This run uses the IHP SG13G2 PDK with a modified .lib file. The gates' delay, capacitance and power values were changed, so the results differ from those of the original IHP SG13G2. The other PDK files (.lef, .gds, wire RC) are unchanged.

--- src/rtl/fetch_unit.sv ---
// fetch_unit -- instruction-fetch stage of the pipelined MIPS datapath.
//
// Owns the program counter and drives the instruction-memory request.
// Presents the fetched word, its PC and PC+4 to the IF/ID register.
// Accepts taken branch/jump redirects and a halt seen at write-back.
// While a miss is outstanding, the memory address is held stable.
//
// Ports:
//   CLK, nRST            clock, asynchronous active-low reset
//   ihit, imemload       memory data valid / instruction word
//   imemREN, imemaddr    memory read request / address (always the PC)
//   freeze               hazard stall: hold PC, do not consume the word
//   redirect,redirect_pc taken branch/jump and its target
//   halt                 halt observed at write-back
//   instruction_out, pc_out, npc_out   IF/ID payload
//   valid_out            payload is a usable fetch this cycle
//   flush_out            redirect accepted this cycle, IF/ID must flush
//   fetch_count          instructions consumed since reset
module fetch_unit #(
  parameter logic [31:0] PC_INIT = 32'h0000_0000
) (
  input  logic        CLK,
  input  logic        nRST,
  input  logic        ihit,
  input  logic [31:0] imemload,
  output logic        imemREN,
  output logic [31:0] imemaddr,
  input  logic        freeze,
  input  logic        redirect,
  input  logic [31:0] redirect_pc,
  input  logic        halt,
  output logic [31:0] instruction_out,
  output logic [31:0] pc_out,
  output logic [31:0] npc_out,
  output logic        valid_out,
  output logic        flush_out,
  output logic [31:0] fetch_count
);

  typedef enum logic [1:0] {
    FETCH  = 2'd0,
    DRAIN  = 2'd1,
    HALTED = 2'd2
  } state_t;

  state_t      state_q;
  logic [31:0] pc_q;
  logic [31:0] pending_pc_q;
  logic        halt_pend_q;
  logic [31:0] fetch_count_q;
  logic [31:0] target_d;

  // Targets are forced onto a word boundary.
  assign target_d = redirect_pc & 32'hFFFF_FFFC;

  assign imemaddr        = pc_q;
  assign imemREN         = (state_q != HALTED);
  assign instruction_out = imemload;
  assign pc_out          = pc_q;
  assign npc_out         = pc_q + 32'd4;
  assign fetch_count     = fetch_count_q;
  assign valid_out       = ihit & (state_q == FETCH) & ~redirect;
  // In FETCH a halt outranks the redirect, so the redirect is not taken.
  assign flush_out       = redirect & (((state_q == FETCH) & ~halt) | (state_q == DRAIN));

  always_ff @(posedge CLK or negedge nRST) begin
    if (!nRST) begin
      state_q       <= FETCH;
      pc_q          <= PC_INIT;
      pending_pc_q  <= 32'd0;
      halt_pend_q   <= 1'b0;
      fetch_count_q <= 32'd0;
    end else begin
      case (state_q)
        FETCH: begin
          if (halt) begin
            if (ihit) begin
              state_q <= HALTED;
            end else begin
              // Outstanding miss must complete before stopping.
              state_q     <= DRAIN;
              halt_pend_q <= 1'b1;
            end
          end else if (redirect) begin
            if (ihit) begin
              pc_q <= target_d;
            end else begin
              // Keep the address stable until the in-flight miss returns.
              pending_pc_q <= target_d;
              state_q      <= DRAIN;
            end
          end else if (ihit && !freeze) begin
            pc_q          <= pc_q + 32'd4;
            fetch_count_q <= fetch_count_q + 32'd1;
          end
        end
        DRAIN: begin
          if (redirect) pending_pc_q <= target_d;
          if (halt) halt_pend_q <= 1'b1;
          if (ihit) begin
            // Returned data belongs to a squashed address and is dropped.
            if (halt_pend_q || halt) begin
              state_q <= HALTED;
            end else begin
              pc_q    <= redirect ? target_d : pending_pc_q;
              state_q <= FETCH;
            end
          end
        end
        HALTED: begin
        end
        default: state_q <= FETCH;
      endcase
    end
  end

endmodule

--- config.mk ---
export PLATFORM = ihp-sg13g2
export DESIGN_NAME = fetch_unit
export DESIGN_NICKNAME = d
export VERILOG_FILES = /design/src/rtl/fetch_unit.sv
export SDC_FILE = /design/constraint.sdc
export NUM_CORES = 1
export LEC_CHECK = 0
export ABC_AREA = 1
export BUFFER_PORTS_ARGS = -buffer_cell sg13g2_buf_2
export CAP_MARGIN = 25
export CORE_UTILIZATION = 51
export DETAILED_ROUTE_END_ITERATION = 10
export LIB_FILES = /design/modified/sg13g2_stdcell_typ_1p20V_25C.lib
export PLACE_DENSITY = 0.87
export SLEW_MARGIN = 20
export SYNTH_ARGS = -nofsm -noshare
export SYNTH_HDL_FRONTEND = slang
export SYNTH_SLANG_ARGS = --single-unit
--- constraint.sdc ---
create_clock -name CLK -period 2.87 [get_ports CLK]
set_clock_uncertainty 0.05 [all_clocks]
set_input_delay 0.574 -clock CLK [delete_from_list [all_inputs] [get_ports CLK]]
set_output_delay 0.574 -clock CLK [all_outputs]
set_load 0.005 [all_outputs]
--- ihp-sg13g2_excerpts/config.mk ---
# Excerpt of ihp-sg13g2/config.mk
# A value set with ?= is a default, which the design's own settings replace.
export DONT_USE_CELLS += \
sg13g2_lgcp_1 \
sg13g2_sighold \
sg13g2_slgcp_1 \
sg13g2_dfrbp_2
export IO_PLACER_V ?= Metal2
export IO_PLACER_H ?= Metal3
export CORE_MARGIN ?= 17.5
export PLACE_DENSITY ?= 0.65
export MIN_ROUTING_LAYER    ?= Metal2
export MAX_ROUTING_LAYER    ?= Metal5
--- ihp-sg13g2_excerpts/tech.lef ---
# Excerpt of ihp-sg13g2/lef/sg13g2_tech.lef
LAYER Metal2
  TYPE ROUTING ;
  DIRECTION VERTICAL ;
  PITCH 0.48 ;
  WIDTH 0.20 ;
END Metal2
LAYER Metal3
  TYPE ROUTING ;
  DIRECTION HORIZONTAL ;
  PITCH 0.42 ;
  WIDTH 0.20 ;
END Metal3
LAYER Metal4
  TYPE ROUTING ;
  DIRECTION VERTICAL ;
  PITCH 0.48 ;
  WIDTH 0.20 ;
END Metal4
LAYER Metal5
  TYPE ROUTING ;
  DIRECTION HORIZONTAL ;
  PITCH 0.42 ;
  WIDTH 0.20 ;
END Metal5
# Excerpt of ihp-sg13g2/lef/sg13g2_stdcell.lef
SITE CoreSite
  CLASS CORE ;
  SIZE 0.48 BY 3.78 ;
END CoreSite
--- ihp-sg13g2_excerpts/setRC.tcl ---
# Excerpt of ihp-sg13g2/setRC.tcl
# Resistance in kohm and capacitance in pF, per um of wire. Final timing uses extracted values instead.
set_layer_rc -layer Metal2 -resistance 2.53519E-03 -capacitance 1.69121E-04
set_layer_rc -layer Metal3 -resistance 1.54329E-03 -capacitance 1.82832E-04
set_layer_rc -layer Metal4 -resistance 6.31424E-04 -capacitance 1.66454E-04
set_layer_rc -layer Metal5 -resistance 6.84051E-04 -capacitance 8.57431E-05
set_wire_rc -signal -resistance 2.07259E-03 -capacitance 1.73072E-04
set_wire_rc -clock -resistance 2.48603E-03 -capacitance 1.44812E-04
--- ihp-sg13g2_excerpts/modified/cells.lib ---
/* modified .lib (not the original values) */
/* An excerpt, not the whole library; the values are the modified ones that the flow read. Cells:
   for some kinds of gate, the type with the most instances after synthesis (run 1). It also covers
   part of the worst setup path after synthesis (run 1). Delay tables are given for some arcs of
   that path, cut to the rows and columns near its slews and loads. Of an arc's conditions, only
   those that set its delay on the path are kept. The other tables are samples, cut to their first
   index points. Everything else is left out. */
/* /design/modified/sg13g2_stdcell_typ_1p20V_25C.lib (modified) */
library (sg13g2_stdcell_typ_1p20V_25C) {
  delay_model : table_lookup;
  capacitive_load_unit (1,pf);
  leakage_power_unit : "1pW";
  time_unit : "1ns";
  voltage_unit : "1V";
  input_threshold_pct_fall : 50;
  input_threshold_pct_rise : 50;
  nom_voltage : 1.2;
  output_threshold_pct_fall : 50;
  output_threshold_pct_rise : 50;
  slew_lower_threshold_pct_fall : 20;
  slew_lower_threshold_pct_rise : 20;
  slew_upper_threshold_pct_fall : 80;
  slew_upper_threshold_pct_rise : 80;
  power_lut_template (POWER_7x7ds1) {
    variable_1 : input_transition_time;
    variable_2 : total_output_net_capacitance;
  }
  lu_table_template (TIMING_DELAY_7x7ds1) {
    variable_1 : input_net_transition;
    variable_2 : total_output_net_capacitance;
  }
  power_lut_template (passive_POWER_7x1ds1) {
    variable_1 : input_transition_time;
  }
  cell (sg13g2_a21o_1) {
    area : 12.7008;
    cell_leakage_power : 142.466;
    pin (X) {
      direction : "output";
      function : "((A1*A2)+B1)";
      timing () {
        related_pin : "A1";
        timing_sense : positive_unate;
        timing_type : combinational;
        cell_rise (TIMING_DELAY_7x7ds1) {
          index_1 ("0.0186, 0.0966, 0.174");
          index_2 ("0.001, 0.0234, 0.039");
          values ( \
            "0.0872302, 0.163577, 0.211111", \
            "0.125974, 0.202456, 0.249967", \
            "0.153432, 0.231126, 0.278675" \
          );
        }
      }
    }
    pin (A1) {
      direction : "input";
      capacitance : 0.00214689;
    }
    pin (A2) {
      direction : "input";
      capacitance : 0.0022178;
    }
    pin (B1) {
      direction : "input";
      capacitance : 0.00207899;
    }
  }
  cell (sg13g2_and2_2) {
    area : 10.8864;
    cell_leakage_power : 248.178;
    pin (X) {
      direction : "output";
      function : "(A*B)";
      timing () {
        related_pin : "A";
        timing_sense : positive_unate;
        timing_type : combinational;
        cell_rise (TIMING_DELAY_7x7ds1) {
          index_1 ("0.0186, 0.0966, 0.174");
          index_2 ("0.001, 0.0468, 0.078");
          values ( \
            "0.114913, 0.22387, 0.285482", \
            "0.165819, 0.275954, 0.337565", \
            "0.202254, 0.315055, 0.37682" \
          );
        }
      }
    }
    pin (A) {
      direction : "input";
      capacitance : 0.00253864;
    }
    pin (B) {
      direction : "input";
      capacitance : 0.00255322;
    }
  }
  cell (sg13g2_buf_1) {
    area : 7.2576;
    cell_leakage_power : 77.2219;
    pin (X) {
      direction : "output";
      function : "A";
    }
    pin (A) {
      direction : "input";
      capacitance : 0.00237656;
    }
  }
  cell (sg13g2_buf_4) {
    area : 14.5152;
    pin (X) {
      direction : "output";
      function : "A";
      timing () {
        related_pin : "A";
        timing_sense : positive_unate;
        timing_type : combinational;
        cell_fall (TIMING_DELAY_7x7ds1) {
          index_1 ("0.0186, 0.0966");
          index_2 ("0.001, 0.0936");
          values ( \
            "0.0730602, 0.148176", \
            "0.116819, 0.193114" \
          );
        }
      }
    }
    pin (A) {
      direction : "input";
      capacitance : 0.00388726;
    }
  }
  cell (sg13g2_dfrbpq_1) {
    area : 48.9888;
    cell_leakage_power : 592.199;
    pin (Q) {
      direction : "output";
      function : "IQ";
      timing () {
        related_pin : "CLK";
        timing_sense : non_unate;
        timing_type : rising_edge;
        cell_rise (TIMING_DELAY_7x7ds1) {
          index_1 ("0.0186, 0.0966, 0.174");
          index_2 ("0.001, 0.0234");
          values ( \
            "0.156312, 0.221556", \
            "0.193883, 0.259702", \
            "0.219552, 0.28525" \
          );
        }
      }
    }
    pin (CLK) {
      direction : "input";
      capacitance : 0.00229883;
      internal_power () {
        rise_power (passive_POWER_7x1ds1) {
          index_1 ("0.0186, 0.0966");
          values ( \
            "0.00961072, 0.00927463" \
          );
        }
      }
    }
    pin (D) {
      direction : "input";
      capacitance : 0.00117828;
    }
    pin (RESET_B) {
      direction : "input";
      capacitance : 0.00422193;
    }
    ff (IQ,IQN) {
      clear : "RESET_B'";
      clocked_on : "CLK";
      next_state : "D";
    }
  }
  cell (sg13g2_inv_1) {
    area : 5.4432;
    cell_leakage_power : 44.1022;
    pin (Y) {
      direction : "output";
      function : "!(A)";
      timing () {
        related_pin : "A";
        timing_sense : negative_unate;
        timing_type : combinational;
        cell_rise (TIMING_DELAY_7x7ds1) {
          index_1 ("0.0186, 0.0966");
          index_2 ("0.001, 0.0234");
          values ( \
            "0.0170687, 0.0704644", \
            "0.0330617, 0.105725" \
          );
        }
      }
    }
    pin (A) {
      direction : "input";
      capacitance : 0.0031542;
    }
  }
  cell (sg13g2_inv_2) {
    area : 7.2576;
    pin (Y) {
      direction : "output";
      function : "!(A)";
      timing () {
        related_pin : "A";
        timing_sense : negative_unate;
        timing_type : combinational;
        cell_rise (TIMING_DELAY_7x7ds1) {
          index_1 ("0.0186, 0.0966, 0.174");
          index_2 ("0.001, 0.0468");
          values ( \
            "0.0148419, 0.0699707", \
            "0.0279407, 0.105174", \
            "0.034301, 0.132887" \
          );
        }
      }
    }
    pin (A) {
      direction : "input";
      capacitance : 0.00624237;
    }
  }
  cell (sg13g2_mux2_1) {
    area : 18.144;
    cell_leakage_power : 261.119;
    pin (X) {
      direction : "output";
      function : "(!S*A0)+(S*A1)";
      timing () {
        related_pin : "A0";
        timing_sense : positive_unate;
        timing_type : combinational;
        cell_rise (TIMING_DELAY_7x7ds1) {
          index_1 ("0.0186, 0.0966");
          index_2 ("0.001, 0.0234, 0.039");
          values ( \
            "0.0909821, 0.172309, 0.223429", \
            "0.13188, 0.213591, 0.264821" \
          );
        }
      }
    }
    pin (A0) {
      direction : "input";
      capacitance : 0.00330885;
    }
    pin (A1) {
      direction : "input";
      capacitance : 0.00343269;
    }
    pin (S) {
      direction : "input";
      capacitance : 0.00600987;
    }
  }
  cell (sg13g2_nand2_1) {
    area : 7.2576;
    cell_leakage_power : 51.1847;
    pin (Y) {
      direction : "output";
      function : "!(A*B)";
      timing () {
        related_pin : "A";
        timing_sense : negative_unate;
        timing_type : combinational;
        cell_fall (TIMING_DELAY_7x7ds1) {
          index_1 ("0.0186, 0.0966");
          index_2 ("0.001, 0.0234, 0.039");
          values ( \
            "0.0262299, 0.108004, 0.163458", \
            "0.0460501, 0.144071, 0.200254" \
          );
        }
      }
      internal_power () {
        related_pin : "B";
        rise_power (POWER_7x7ds1) {
          index_1 ("0.0186, 0.0966, 0.174");
          index_2 ("0.001, 0.0234");
          values ( \
            "0.00289641, 0.00311548", \
            "0.00266989, 0.00291335", \
            "0.00284264, 0.00282178" \
          );
        }
      }
    }
    pin (A) {
      direction : "input";
      capacitance : 0.00242418;
    }
    pin (B) {
      direction : "input";
      capacitance : 0.00250162;
    }
  }
  cell (sg13g2_nand4_1) {
    area : 10.8864;
    pin (Y) {
      direction : "output";
      function : "!(A*B*C*D)";
      timing () {
        related_pin : "A";
        timing_sense : negative_unate;
        timing_type : combinational;
        cell_fall (TIMING_DELAY_7x7ds1) {
          index_1 ("0.0186, 0.0966");
          index_2 ("0.001, 0.0234, 0.039");
          values ( \
            "0.0497137, 0.205503, 0.312082", \
            "0.0724569, 0.234466, 0.341445" \
          );
        }
      }
    }
    pin (A) {
      direction : "input";
      capacitance : 0.00241167;
    }
    pin (B) {
      direction : "input";
      capacitance : 0.00252869;
    }
    pin (C) {
      direction : "input";
      capacitance : 0.00254442;
    }
    pin (D) {
      direction : "input";
      capacitance : 0.00251945;
    }
  }
  cell (sg13g2_nor2_2) {
    area : 10.8864;
    pin (Y) {
      direction : "output";
      function : "!(A+B)";
      timing () {
        related_pin : "A";
        timing_sense : negative_unate;
        timing_type : combinational;
        cell_rise (TIMING_DELAY_7x7ds1) {
          index_1 ("0.0186, 0.0966, 0.174");
          index_2 ("0.001, 0.0234");
          values ( \
            "0.0535767, 0.144436", \
            "0.0853102, 0.186181", \
            "0.101443, 0.218593" \
          );
        }
      }
    }
    pin (A) {
      direction : "input";
      capacitance : 0.00522299;
    }
    pin (B) {
      direction : "input";
      capacitance : 0.00504389;
    }
  }
  cell (sg13g2_nor2b_1) {
    area : 9.072;
    cell_leakage_power : 100.299;
    pin (Y) {
      direction : "output";
      function : "!(A+!B_N)";
    }
    pin (A) {
      direction : "input";
      capacitance : 0.00263113;
    }
    pin (B_N) {
      direction : "input";
      capacitance : 0.00203934;
    }
  }
  cell (sg13g2_o21ai_1) {
    area : 9.072;
    cell_leakage_power : 119.042;
    pin (Y) {
      direction : "output";
      function : "!((A1+A2)*B1)";
      timing () {
        related_pin : "A1";
        timing_sense : negative_unate;
        timing_type : combinational;
        cell_rise (TIMING_DELAY_7x7ds1) {
          index_1 ("0.0186, 0.0966, 0.174");
          index_2 ("0.001, 0.0234, 0.039");
          values ( \
            "0.0561469, 0.187847, 0.278027", \
            "0.0800926, 0.215067, 0.305484", \
            "0.0956626, 0.238363, 0.329111" \
          );
        }
      }
      internal_power () {
        related_pin : "B1";
        rise_power (POWER_7x7ds1) {
          index_1 ("0.0186, 0.0966, 0.174");
          index_2 ("0.001, 0.0234");
          values ( \
            "0.00162257, 0.00211461", \
            "0.00147563, 0.00188848", \
            "0.00161769, 0.00174989" \
          );
        }
      }
    }
    pin (A1) {
      direction : "input";
      capacitance : 0.00296696;
    }
    pin (A2) {
      direction : "input";
      capacitance : 0.00293973;
    }
    pin (B1) {
      direction : "input";
      capacitance : 0.00282447;
    }
  }
  cell (sg13g2_or2_1) {
    area : 9.072;
    cell_leakage_power : 153.959;
    pin (X) {
      direction : "output";
      function : "(A+B)";
      timing () {
        related_pin : "A";
        timing_sense : positive_unate;
        timing_type : combinational;
        cell_rise (TIMING_DELAY_7x7ds1) {
          index_1 ("0.0186, 0.0966");
          index_2 ("0.001, 0.0234, 0.039");
          values ( \
            "0.0603124, 0.130905, 0.177378", \
            "0.100078, 0.17123, 0.21776" \
          );
        }
      }
    }
    pin (A) {
      direction : "input";
      capacitance : 0.00286375;
    }
    pin (B) {
      direction : "input";
      capacitance : 0.00266466;
    }
  }
  cell (sg13g2_xnor2_1) {
    area : 14.5152;
    cell_leakage_power : 222.034;
    pin (Y) {
      direction : "output";
      function : "!(A^B)";
      timing () {
        related_pin : "B";
        timing_sense : positive_unate;
        timing_type : combinational;
        when : "A";
        cell_fall (TIMING_DELAY_7x7ds1) {
          index_1 ("0.0186, 0.0966");
          index_2 ("0.001, 0.0234");
          values ( \
            "0.0604295, 0.13708", \
            "0.0873247, 0.166002" \
          );
        }
      }
    }
    pin (A) {
      direction : "input";
      capacitance : 0.00517205;
    }
    pin (B) {
      direction : "input";
      capacitance : 0.00468125;
    }
  }
}
The following results are with the modified .lib, not the original.
# After elaboration in Yosys (flattened, before gate mapping)
# Index checks and enable logic that the tools add are counted.
[op_classes]
bitwise_logic = 8
eq_ne = 14
n_mux = 23
n_addsub = 2
reduce_logical = 10
[op_table]
columns = ["op", "n"]
rows = [
  ["$mux 32", 10],
  ["$pmux 32 s2", 2],
  ["$add 32x1->32 const B", 1],
  ["$add 32x3->32 const B", 1],
  ["$ne 2x2->1 const B", 8],
  ["$reduce_and 4->1", 4],
  ["$mux 2", 6],
  ["$ne 3x3->1 const B", 3],
  ["$pmux 2 s3", 1],
  ["$reduce_and 6->1", 1],
  ["$and 1x1->1", 4],
  ["$mux 1", 3],
  ["$ne 3x2->1 const B", 1],
  ["$not 1->1", 3],
  ["$eq 2x1->1 const B", 1],
  ["$eq 2x2->1 const B", 1],
  ["$logic_not 2->1", 1],
  ["$pmux 1 s2", 1],
  ["$reduce_bool 2->1", 1],
  ["$logic_and 1x1->1", 1],
  ["$logic_not 1->1", 1],
  ["$logic_or 1x1->1", 1],
  ["$or 1x1->1", 1],
]
[totals]
output_inout_bits = 163
in_bits = 70
reg_bits = 99
elab_cells = 62

# Depth between registers and ports, before layout
# Gate-level depths: netlist (run 1).
[depth]
word_depth = 6
mapped_depth = 38

# Worst setup path before layout (run 1)
# Ideal clock, no wire load.
[synth_timing]
path_type = "input to register"
from = "in redirect"
to = "reg fetch_count_q[16], in the netlist fetch_count[16]"
slack_ps = 491
arrival_time_ps = 2209
path_stages = 33
setup_ps = 120
n_path_buf = 2
cell_sequence = "buf_4 inv_1 nand2_1 nor2_2 buf_4 nand2_2 inv_2 nand2_2 inv_1 nand2_1 inv_1 nand2_2 inv_1 nand2_1 inv_1 nand2_1 inv_1 nand2_2 inv_1 nand2_1 inv_1 nand2_1 inv_1 nand2_1 inv_1 nand2_1 inv_1 nand2_2 inv_1 nand2_1 inv_1 nand4_1 xnor2_1"
[synth_between]
elab_chain_len = 2
[synth_lines]
columns = ["item", "line_no", "rtl"]
rows = [
  ["start, declared", "29", "input logic redirect,"],
  ["$not 1->1 (no source line)", "n/a", ""],
  ["$reduce_and 4->1 (no source line)", "n/a", ""],
  ["end signal, assigned", "94", "fetch_count_q <= fetch_count_q + 32'd1;"],
  ["end, declared", "50", "logic [31:0] fetch_count_q;"],
]
# No other way between the ends.
# A chain may end at the register's enable or synchronous reset.

# Worst setup path in the final report (run 1)
[layout_timing]
from = "reg pc_q[4], in the netlist imemaddr[4]"
to = "out npc_out[21]"
[layout_between]
elab_chain_len = 1
[layout_lines]
columns = ["item", "line_no", "rtl"]
rows = [
  ["start, declared", "47", "logic [31:0] pc_q;"],
  ["start signal, assigned", "86", "pc_q <= target_d;"],
  ["start signal, assigned", "93", "pc_q <= pc_q + 32'd4;"],
  ["start signal, assigned", "105", "pc_q <= redirect ? target_d : pending_pc_q;"],
  ["$add 32x3->32", "60", "assign npc_out = pc_q + 32'd4;"],
  ["end, declared", "34", "output logic [31:0] npc_out,"],
]
# No other way between the ends.

# Use of the excerpt's cells after synthesis (run 1)
[synth_cell_usage]
columns = ["cell", "n", "area_um2"]
rows = [
  ["nand2_1", 137, 994.3],
  ["dfrbpq_1", 99, 4849.9],
  ["o21ai_1", 97, 880.0],
  ["inv_1", 84, 457.2],
  ["buf_1", 82, 595.1],
  ["xnor2_1", 52, 754.8],
  ["a21o_1", 22, 279.4],
  ["nand4_1", 17, 185.1],
  ["buf_4", 5, 72.6],
  ["inv_2", 5, 36.3],
  ["mux2_1", 3, 54.4],
  ["nor2b_1", 2, 18.1],
  ["and2_2", 1, 10.9],
  ["nor2_2", 1, 10.9],
  ["or2_1", 1, 9.1],
  ["types not in the excerpt (12)", 59, 607.8],
  ["all cells", 667, 9815.9],
]

# Worst setup path after synthesis (run 1), arc by arc
# Ideal clock, no wire load.
[synth_launch]
path_type = "input to register"
port_arrival_ns = 0.5740
[synth_path_arcs]
columns = ["cell", "pins", "edge_in_out", "in_slew_ns", "output_load_pF", "cell_delay_ns", "t_out_ns"]
rows = [
  ["buf_4", "A to X", "fall to fall", 0.0000, 0.0106, 0.0704, 0.6444],
  ["inv_1", "A to Y", "fall to rise", 0.0266, 0.0189, 0.0629, 0.7072],
  ["nand2_1", "B to Y", "rise to fall", 0.0698, 0.0159, 0.1033, 0.8106],
  ["nor2_2", "A to Y", "fall to rise", 0.0898, 0.0040, 0.0962, 0.9067],
  ["buf_4", "A to X", "rise to rise", 0.0571, 0.0298, 0.1347, 1.0414],
  ["nand2_2", "A to Y", "rise to fall", 0.0559, 0.0108, 0.0534, 1.0948],
  ["inv_2", "A to Y", "fall to rise", 0.0437, 0.0074, 0.0277, 1.1226],
  ["nand2_2", "A to Y", "rise to fall", 0.0226, 0.0078, 0.0381, 1.1607],
  ["inv_1", "A to Y", "fall to rise", 0.0361, 0.0025, 0.0244, 1.1851],
  ["nand2_1", "A to Y", "rise to fall", 0.0183, 0.0078, 0.0508, 1.2360],
  ["inv_1", "A to Y", "fall to rise", 0.0526, 0.0048, 0.0345, 1.2704],
  ["nand2_2", "A to Y", "rise to fall", 0.0284, 0.0078, 0.0397, 1.3101],
  ["[9 not listed]", "n/a", "n/a", "n/a", "n/a", "n/a", "n/a"],
  ["nand2_1", "A to Y", "rise to fall", 0.0212, 0.0078, 0.0517, 1.6944],
  ["inv_1", "A to Y", "fall to rise", 0.0526, 0.0025, 0.0281, 1.7224],
  ["nand2_1", "A to Y", "rise to fall", 0.0212, 0.0078, 0.0517, 1.7742],
  ["inv_1", "A to Y", "fall to rise", 0.0526, 0.0025, 0.0281, 1.8022],
  ["nand2_1", "A to Y", "rise to fall", 0.0212, 0.0078, 0.0517, 1.8539],
  ["inv_1", "A to Y", "fall to rise", 0.0526, 0.0048, 0.0344, 1.8884],
  ["nand2_2", "A to Y", "rise to fall", 0.0284, 0.0078, 0.0397, 1.9281],
  ["inv_1", "A to Y", "fall to rise", 0.0362, 0.0025, 0.0244, 1.9525],
  ["nand2_1", "A to Y", "rise to fall", 0.0183, 0.0078, 0.0508, 2.0034],
  ["inv_1", "A to Y", "fall to rise", 0.0526, 0.0074, 0.0416, 2.0449],
  ["nand4_1", "A to Y", "rise to fall", 0.0365, 0.0047, 0.0806, 2.1256],
  ["xnor2_1", "B to Y", "fall to fall", 0.0832, 0.0012, 0.0834, 2.2089],
]
[synth_path_end]
arrival_time_ns = 2.2089
required_time_ns = 2.6997
slack_ns = 0.4908

The following results are with the modified .lib, not the original.
==> results of run 1 <==
-- state kept, by name, summed over array words and instances (netlist names) --
signal	flops
imemaddr	32
fetch_count	32
halt_pend_q	1
pending_pc_q	32
state_q	2
-- per-stage QoR --
step	setup WS, ns	cells	TNS (ns)	hold WS [ns]	total power, uW
2_1_floorplan	0.491	667	0	0.200	1780
3_3_place_gp	0.140	791	0	0.205	1870
3_5_place_dp	0.0852	791	0	0.212	1880
4_1_cts	-0.0332	873	-0.0752	0.227	2650
5_1_grt	-0.357	868	-2.99	0.240	2730
6_report	-0.0189	868	-0.0259	0.227	2640
-- critical path: stages, from the launching register on --
cell and delay [ns]:
dfrbpq_2 0.19, nand3_1 0.08, inv_1 0.05, nand4_1 0.11, inv_1 0.06, nand4_1 0.11
inv_1 0.07, nand4_1 0.10, inv_1 0.06, nand4_1 0.11, inv_1 0.06, nand4_1 0.13
buf_1 0.12, buf_1 0.08, buf_1 0.08, buf_1 0.08, buf_1 0.08, buf_2 0.08
xnor2_1 0.09, buf_2 0.12
-- power groups by stage --
| stage | clock [uW] | combinational [uW] | sequential, uW |
|---|---|---|---|
| final | 771 | 200 | 1670 |
| after global routing | 841 | 225 | 1670 |
| after CTS | 786 | 201 | 1660 |
| after detailed placement | 0 | 194 | 1680 |
| after global placement | 0 | 190 | 1680 |
| after floorplan | 0 | 103 | 1680 |
-- path summary, 6_finish.rpt --
kind | from | endpoint | slack, ns | cells past startpoint
max | imemaddr[4] | npc_out[21] | -0.02 | 19
min | pending_pc_q[22] | pending_pc_q[22] | 0.23 | 2
max reg2reg | state_q[1] | fetch_count[31] | 0.41 | 23
min reg2reg | pending_pc_q[22] | pending_pc_q[22] | 0.23 | 2
max in group asynchronous | nRST | imemaddr[15] | 1.63 | 4
min in group asynchronous | nRST | state_q[1] | 0.36 | 1
-- final cells by class --
type	count	share of cell area
clock buffers	30	0.0411
multi-input cells	390	0.321
flip-flops and latches	99	0.410
inverters	89	0.0421
repair buffers	260	0.186
-- kinds of logic (layout without fill, tap and decap cells) --
logic type / after synthesis / in the layout / share of synthesized area
AO/OA/AOI/OAI: 121 / 121 / 0.120
AND/OR/NAND/NOR: 208 / 208 / 0.173
buffers and inverters: 178 / 379 / 0.122
XOR/XNOR: 58 / 58 / 0.0858
flip-flops: 99 / 99 / 0.494
multiplexers: 3 / 3 / 0.00555
-- synthesized netlist by cell type (2+ instances only) --
library cell  instances
xor2_1                6
nor2b_1               2
nand2_1             137
mux2_1                3
nand4_1              17
nand3_1              27
nand2b_1             10
inv_2                 5
buf_1                82
o21ai_1              97
nand2_2               8
dfrbpq_1             99
xnor2_1              52
inv_1                84
buf_4                 5
a21o_1               22
-- cell usage in the layout (no fill, tap or decap), types with 2 or more instances in the layout --
cell,Yosys,routed
inv_1,84,82
xnor2_1,52,52
buf_1,82,102
inv_2,5,7
dfrbpq_1,99,98
nand2b_1,10,10
nor2b_1,2,2
nand3_1,27,27
mux2_1,3,3
nand2_2,8,13
buf_8,1,16
a21o_1,22,22
nand2_1,137,132
buf_2,1,171
o21ai_1,97,97
nand4_1,17,17
xor2_1,6,6
-- metal layers --
metal | up-vias | global-route usage
Metal4 | 0 | 0.00433
Metal2 | 2073 | 0.240
Metal5 | - | 0
Metal3 | 107 | 0.127
Metal1 | 2516 | -
-- timing repair --
item | CTS | global route
gates resized for setup | 2 | 8
setup endpoints to repair | 7 | 14
pin swaps | 1 | 2
gates cloned | 0 | 0
setup buffers | 53 | 15
==> metrics.md, run 1 <==
| Metric | Value |
|---|---|
| Sw Ratio | `0.172` |
| Syn nets | `737` |
| Vias in the first global route | `4836` |
| Final setup viols | `2` |
| Element type at the critical path start | `flop` |
| Max-fanout violation count | `1` |
| Final critical-path required period | `2.89 ns` |
| Cell area after synthesis | `~9800 um^2` |
| Post-DP HPWL | `15200 um` |
| Worst-margin pin slew | `0.252 ns` |
| Sw power | `453 uW` |
| Footprint of the multi-input gates | `3790 um^2` |
| Antenna violations before repair | `0` |
| Row count | `36` |
| Clk slew on worst S/H paths | `0.04 ns` |
| Crit Path Class | `reg2out` |
| Detailed-route via count | `4696` |
| Logic gate share of total power | `0.076` |
| Area grow syn2layout | `20.4%` |
| Period utilization | `1.01` |
| Metal3 Routed Length | `~8200 um` |
| Placer Congestion | `0.531` |
| Failing checks | `max-fanout violations, negative setup slack` |
| Final wirelength | `19700 um` |
| Primary FF master, synth | `dfrbpq_1` |
| Tot GR Track Use | `0.0891` |
| Synth area leader | `dfrbpq_1` |
| Die Y | `approximately 170 um` |
| Clock Tree Root | `buf_4` |
| RSZ-0062 raised after global routing | `true` |
| Status | `finished, violations left` |
| Top post-synthesis cells by area | `dfrbpq_1 (49%), nand2_1 (10%), o21ai_1 (9.0%)` |
| Crit path max fanout | `3` |
| Final net count | `~930` |
| Static leakage power | `~0.62 uW` |
| Yosys warning count | `1` |
| IO Pins | `233` |
| DRT iter0 DRCs | `250` |
| # fillers | `984` |
| WP data arrival | `2.26 ns` |
| Fmax | `346 MHz` |
| Synthesized area per cell | `14.7 um^2` |
| Diode count | `0` |
| Data required, critical path | `2.25 ns` |
| Seq/Total Area, Yosys | `0.494` |
| Top layer in use | `Metal4` |
| ANT nets after route | `0` |
| Post-route cell area | `11800 um^2` |
| Storage cell area | `roughly 4900 um^2` |
| Unique masters post-synth | `27` |
| Peak VDD IR | `2.99 mV` |
| Die X | `174 um` |
| Power density over cell area | `223 nW/um^2` |
| Largest net degree at the start of global routing | `17` |
| Max cap viols | `0` |
| Die ar. | `30200 um^2` |
| GRT Residual Overflow | `0` |
| Clock Latency Late Sink | `0.41 ns` |
| Final Hold Vio Count | `0` |
| Starting Density | `0.522` |
| Ratio of cells with drive above 1 in the final layout | `0.245` |
| Min setup slack post-route | `-0.0189 ns` |
| CTS tree | `done` |
| Vias/cell | `approximately 5.4` |
| H-tree levels | `4` |
| CTS Buffer Depth | `2` |
| Total CTS buffers | `17` |
| TritonRoute pass-1 iters | `4` |
| Clk pwr share | `0.292` |
| Sinks on Clock Net | `99` |
| Post-synth top area share | `0.494` |
| Metal4 WL | `710 um` |
| I/O Buffers | `166` |
| Internal | `2180 uW` |
| Hold Buf Count CTS | `0` |
| DRT Metal2 WL | `~11000 um` |
| Drt wl/cell | `about 23 um` |
| Gate count of the mapped netlist | `~670` |
| Tap cells | `0` |
| Slew headroom | `0.899` |
| Core area | `18800 um^2` |
| First-pass GRT wire length | `31400 um` |
| Worst Setup End Kind | `primary output` |
| Sequential power share | `0.632` |
| Placement Cell Area | `11000 um^2` |
| Hold WC Path Type | `reg2reg` |
| Final cell utilization of the core | `0.628` |
| Yosys reg bits | `slightly below 100` |
| Fin. max-slew vios | `0` |
| Post-route DRC | `0` |
Power figures use the tool's default switching activity.
==> inputs of run 2 (changes only) <==
CORE_UTILIZATION = 38   (was 51)
PLACE_DENSITY = 0.68   (was 0.87)
The following results are with the modified .lib, not the original.
==> run 2 against run 1 <==
Highest routed layer is now Metal5; flip-flop and latch count is the same; die area grew 27%; global-route usage shrank 1.3 points; combinational power grew 10%; cell count grew 9.6%; worst hold slack lost 0.013 ns; the flow still finishes with violations (max-fanout violations, negative setup slack); cell area grew 8.2%.
==> metrics.md, run 2 (same netlist as run 1, synthesis figures left out) <==
| Metric | Value |
|---|---|
| Die ar. | `about 38000 um^2` |
| Final net count | `a little over 1000` |
| Row count | `42` |
| CTS Buffer Depth | `2` |
| Clk slew on worst S/H paths | `0.04 ns` |
| Max-fanout violation count | `1` |
| Min-delay src | `fetch_count[31]` |
| Post-route DRC | `0` |
| Die X | `196 um` |
| Clock Tree Root | `buf_8` |
| Total CTS buffers | `17` |
| First-pass GRT wire length | `~33000 um` |
| Post-DP HPWL | `16100 um` |
| WP data arrival | `roughly 2.8 ns` |
| Final Hold Vio Count | `0` |
| Data required, critical path | `between 2 and 2.5 ns` |
| GRT Residual Overflow | `0` |
| Storage cell area | `4850 um^2` |
| Fin. max-slew vios | `0` |
| Max cap viols | `0` |
| Fmax | `296 MHz` |
| Setup crit start | `imemaddr[3]` |
| Most frequent cells in the layout | `buf_1 (185), buf_2 (169), nand2_1 (132)` |
| Reg2Reg Depth | `32` |
| Crit Path Class | `reg2out` |
| IO Pins | `233` |
| Detailed-route via count | `5071` |
| Worst Setup End Kind | `primary output` |
| Vias in the first global route | `~4900` |
| Antenna violations before repair | `0` |
| Worst-margin pin slew | `0.262 ns` |
| Area grow syn2layout | `30.4%` |
| Die Y | `196 um` |
| Post-route cell area | `12800 um^2` |
| Tap cells | `0` |
| Largest net degree at the start of global routing | `17` |
| Drt wl/cell | `24.1 um` |
| ANT nets after route | `0` |
| Crit path max fanout | `2` |
| Starting Density | `0.386` |
| I/O Buffers | `166` |
| Status | `finished, violations left` |
| Sinks on Clock Net | `99` |
| Final critical-path required period | `about 3.4 ns` |
| Static leakage power | `1.10 uW` |
| Hold depth | `1` |
| Reg2reg start | `imemaddr[3]` |
| # fillers | `1484` |
| Footprint of the multi-input gates | `3790 um^2` |
| H-tree levels | `4` |
| Placer Congestion | `~0.55` |
| CTS tree | `done` |
| Commonest non-fill, non-tap cell in the layout | `buf_1` |
| Ratio of cells with drive above 1 in the final layout | `0.224` |
| Min setup slack post-route | `-0.510 ns` |
| Slew headroom | `0.895` |
| RSZ-0062 raised after global routing | `true` |
| Core area | `25500 um^2` |
| Period utilization | `1.18` |
| Power density over cell area | `~240 nW/um^2` |
| DRT iter0 DRCs | `approximately 280` |
| Clock Latency Late Sink | `0.36 ns` |
| Failing checks | `max-fanout violations, negative setup slack` |
| Vias/cell | `5.33` |
| Diode count | `0` |
| Peak VDD IR | `2.52 mV` |
| Final wirelength | `about 23000 um` |
| Tot GR Track Use | `0.0758` |
| Placement Cell Area | `between 10000 and 15000 um^2` |
| Element type at the critical path start | `flop` |
| Final setup viols | `19` |
| Final hold slack | `roughly 0.21 ns` |
| Hold WC Path Type | `reg2reg` |
| TritonRoute pass-1 iters | `4` |
## run 2: cell count changes in the layout (fill, tap and decap cells not counted)
cell,change
buf_2,-2
buf_16,+16
buf_1,+83
buf_4,+1
inv_4,+1
inv_2,-1
buf_8,-15
## run 2: layout make-up
cell class,instances,share of cell area
timing repair buffer,343,0.220
multi-input combinational,390,0.296
sequential,99,0.379
inverter,89,0.0391
clock buffer,30,0.0659
## run 2: what timing repair did
action	4_1_cts	5_1_grt
setup endpoints to repair	8	19
hold endpoints to repair	0	0
setup buffers	83	74
gates cloned	0	0
gates resized for setup	5	7
hold buffers	0	0
pin swaps	2	4
## run 2: worst max-delay path, stage by stage (launching register included)
cell	delay, ns
dfrbpq_2	0.19
nand3_1	0.11
inv_1	0.06
nand4_1	0.15
buf_1	0.15
buf_1	0.09
buf_1	0.08
buf_1	0.07
buf_1	0.09
buf_1	0.10
buf_1	0.08
buf_1	0.07
buf_1	0.07
buf_1	0.08
buf_1	0.07
buf_1	0.08
buf_1	0.09
buf_1	0.08
buf_1	0.08
buf_1	0.08
buf_1	0.07
buf_1	0.08
buf_1	0.10
xnor2_1	0.13
buf_2	0.14
## run 2: power breakdown
part	internal [uW]	switching, uW
Combinational	111	109
Sequential	1640	29.9
Clock	837	406
## run 2: per-layer routing
layer   wire length [um]  global-route usage  share of wire  vias to the layer above
Metal1                 -                   -              -                     2695
Metal4              1120             0.00127          0.049                        4
Metal3             10200               0.123           0.44                      141
Metal5                 9                   0        0.00039                        -
Metal2             11600               0.186           0.51                     2231
## run 2: per-stage QoR
stage          cells  TNS, ns  power, uW  setup slack [ns]  utilization
6_report         951    -6.15       3130            -0.510        0.503
3_3_place_gp     797        0       1880            0.0682        0.433
4_1_cts          910   -0.575       3160            -0.106        0.490
5_1_grt          951   -11.26       3250            -0.735        0.503
2_1_floorplan    667        0       1780             0.491            -
3_5_place_dp     797        0       1880            0.0482        0.433
## run 2: final timing paths
check                                        end  slack (ns)
worst max-delay path                  npc_out[8]       -0.51
worst min-delay path             fetch_count[31]        0.21
max in group asynchronous       pending_pc_q[10]        1.76
worst min register to register   fetch_count[31]        0.21
worst max register to register       imemaddr[8]       -0.41
min in group asynchronous        fetch_count[20]        0.40
==> inputs of run 3 (changes only) <==
CORE_MARGIN = 20   (was not set)
SKIP_CTS_REPAIR_TIMING = 1   (was not set)
The following results are with the modified .lib, not the original.
==> run 3 against run 2 <==
The run still ends with max-fanout violations, negative setup slack unresolved; clock power about the same; global-route usage down 0.60 points; flip-flop and latch count unchanged; critical path type unchanged; largest power group unchanged.
==> metrics.md, run 3 (same netlist as run 1, synthesis figures left out) <==
| Metric | Value |
|---|---|
| Status | `finished, violations left` |
| Failing checks | `max-fanout violations, negative setup slack` |
| Fin. max-slew vios | `0` |
| Total CTS buffers | `17` |
| Sequential power share | `0.536` |
| Crit Path Class | `reg2out` |
| Core area | `24800 um^2` |
| Placer Congestion | `roughly 0.53` |
| Sw Ratio | `0.170` |
| Worst Setup End Kind | `primary output` |
| Crit path top cell by count | `nand4_1` |
| ANT nets after route | `0` |
| Final wirelength | `21100 um` |
| Row count | `41` |
| Max cap viols | `0` |
| GRT Residual Overflow | `0` |
| Starting Density | `0.395` |
| Area grow syn2layout | `23.0%` |
| Post-route DRC | `0` |
| CTS Buffer Depth | `2` |
| Logic gate share of total power | `0.065` |
| Storage cell area | `4850 um^2` |
| Detailed-route via count | `4528` |
| Clk pwr share | `0.399` |
| Final cell utilization of the core | `0.486` |
| Final hold slack | `~0.22 ns` |
| # fillers | `1465` |
| Footprint of the multi-input gates | `between 3000 and 4000 um^2` |
| Final net count | `906` |
| Final critical-path required period | `2.96 ns` |
| Data required, critical path | `2.25 ns` |
| DRT iter0 DRCs | `183` |
| Power density over cell area | `258 nW/um^2` |
| Diode count | `0` |
| Tot GR Track Use | `0.0698` |
| Hold WC Path Type | `reg2reg` |
| Die ar. | `40300 um^2` |
| Final Hold Vio Count | `0` |
| Clock Latency Late Sink | `0.36 ns` |
| Static leakage power | `1.11 uW` |
| Sw power | `530 uW` |
| Clk slew on worst S/H paths | `approximately 0.040 ns` |
| Largest net degree at the start of global routing | `17` |
| Ratio of cells with drive above 1 in the final layout | `0.254` |
| Worst slack, placed | `~0.009 ns` |
| Post-DP HPWL | `16900 um` |
| Peak VDD IR | `3.71 mV` |
| IO Pins | `approximately 230` |
| Max-fanout violation count | `1` |
| Worst-margin pin slew | `0.245 ns` |
| Worst path cell trace | `nand3_1 -> inv_2 -> nand4_1 -> buf_4 -> inv_4 -> nand4_1 -> inv_1 -> nand4_1 -> inv_1 -> nand4_1 -> inv_1 -> nand4_1 -> inv_1 -> nand4_1 -> inv_1 -> nand4_1 -> buf_4 -> buf_1 -> xnor2_1 -> buf_2` |
| Final setup viols | `4` |
| Most frequent cells in the layout | `buf_2 (166), nand2_1 (132), dfrbpq_1 (99)` |
| Element type at the critical path start | `flop` |
| Crit path max fanout | `3` |
| TritonRoute pass-1 iters | `4` |
| H-tree levels | `4` |
| Internal | `2580 uW` |
| Commonest non-fill, non-tap cell in the layout | `buf_2` |
| Crit-path slowest cell | `dfrbpq_1` |
| CP peak stage delay | `between 0.15 and 0.2 ns` |
| Sinks on Clock Net | `99` |
| CTS tree | `done` |
| Period utilization | `1.03` |
| Clock Tree Root | `buf_8` |
| First-pass GRT wire length | `roughly 32000 um` |
| WP data arrival | `about 2.3 ns` |
| Tap cells | `0` |
| RSZ-0062 raised after global routing | `true` |
| Drt wl/cell | `25.0 um` |
| Vias/cell | `5.35` |
| Antenna violations before repair | `0` |
| Die X | `201 um` |
| Fmax | `338 MHz` |
| Slew headroom | `0.902` |
| Min setup slack post-route | `-0.0918 ns` |
| I/O Buffers | `166` |
| Die Y | `201 um` |
| Vias in the first global route | `~4700` |
==> run 3: layout make-up <==
| cell class | count | share of cell area |
|---|---|---|
| Sequential cell | 99 | 0.402 |
| Clock buffer | 30 | 0.0699 |
| Timing Repair Buffer | 239 | 0.172 |
| Inverter | 89 | 0.0424 |
| Multi-Input combinational cell | 390 | 0.314 |
==> run 3: final timing paths <==
| check | start | end | slack [ns] | depth (start not counted) |
|---|---|---|---|---|
| max | imemaddr[2] | npc_out[28] | -0.09 | 20 |
| min | pending_pc_q[12] | pending_pc_q[12] | 0.22 | 2 |
| max reg2reg | state_q[1] | fetch_count[31] | 0.61 | 20 |
| min reg2reg | pending_pc_q[12] | pending_pc_q[12] | 0.22 | 2 |
| max in group asynchronous | nRST | fetch_count[11] | 1.63 | 4 |
| min in group asynchronous | nRST | fetch_count[20] | 0.60 | 2 |
==> run 3: per-layer routing <==
layer   wire length [um]  global-route usage
Metal3              9710               0.118
Metal4               232            0.000444
Metal5                 0                   0
Metal2             11200               0.166
==> run 3: power groups by stage <==
| stage | clock network (uW) | registers (uW) | logic (uW) |
|---|---|---|---|
| 4_1_cts | 1270 | 1670 | 203 |
| 3_3_place_gp | 0 | 1680 | 200 |
| 2_1_floorplan | 0 | 1680 | 103 |
| 6_report | 1240 | 1670 | 203 |
| 3_5_place_dp | 0 | 1680 | 202 |
| 5_1_grt | 1320 | 1670 | 228 |
==> run 3: critical path: cells and delay by family (launching register included) <==
family	cells	cell delay, ns
flops	1	0.18
buf+inv	11	0.82
simple gates	8	0.87
xor+xnor	1	0.09
==> run 3: metrics by stage <==
| stage | cell area (um^2) | power [uW] | setup TNS, ns | std cells |
|---|---|---|---|---|
| global route | 12100 | 3220 | -1.78 | 847 |
| floorplan | 9820 | 1780 | 0 | 667 |
| finish | 12100 | 3110 | -0.315 | 847 |
| global placement | 11000 | 1880 | 0 | 800 |
| detailed placement | 11000 | 1880 | 0 | 800 |
| CTS | 11900 | 3140 | -1.68 | 830 |
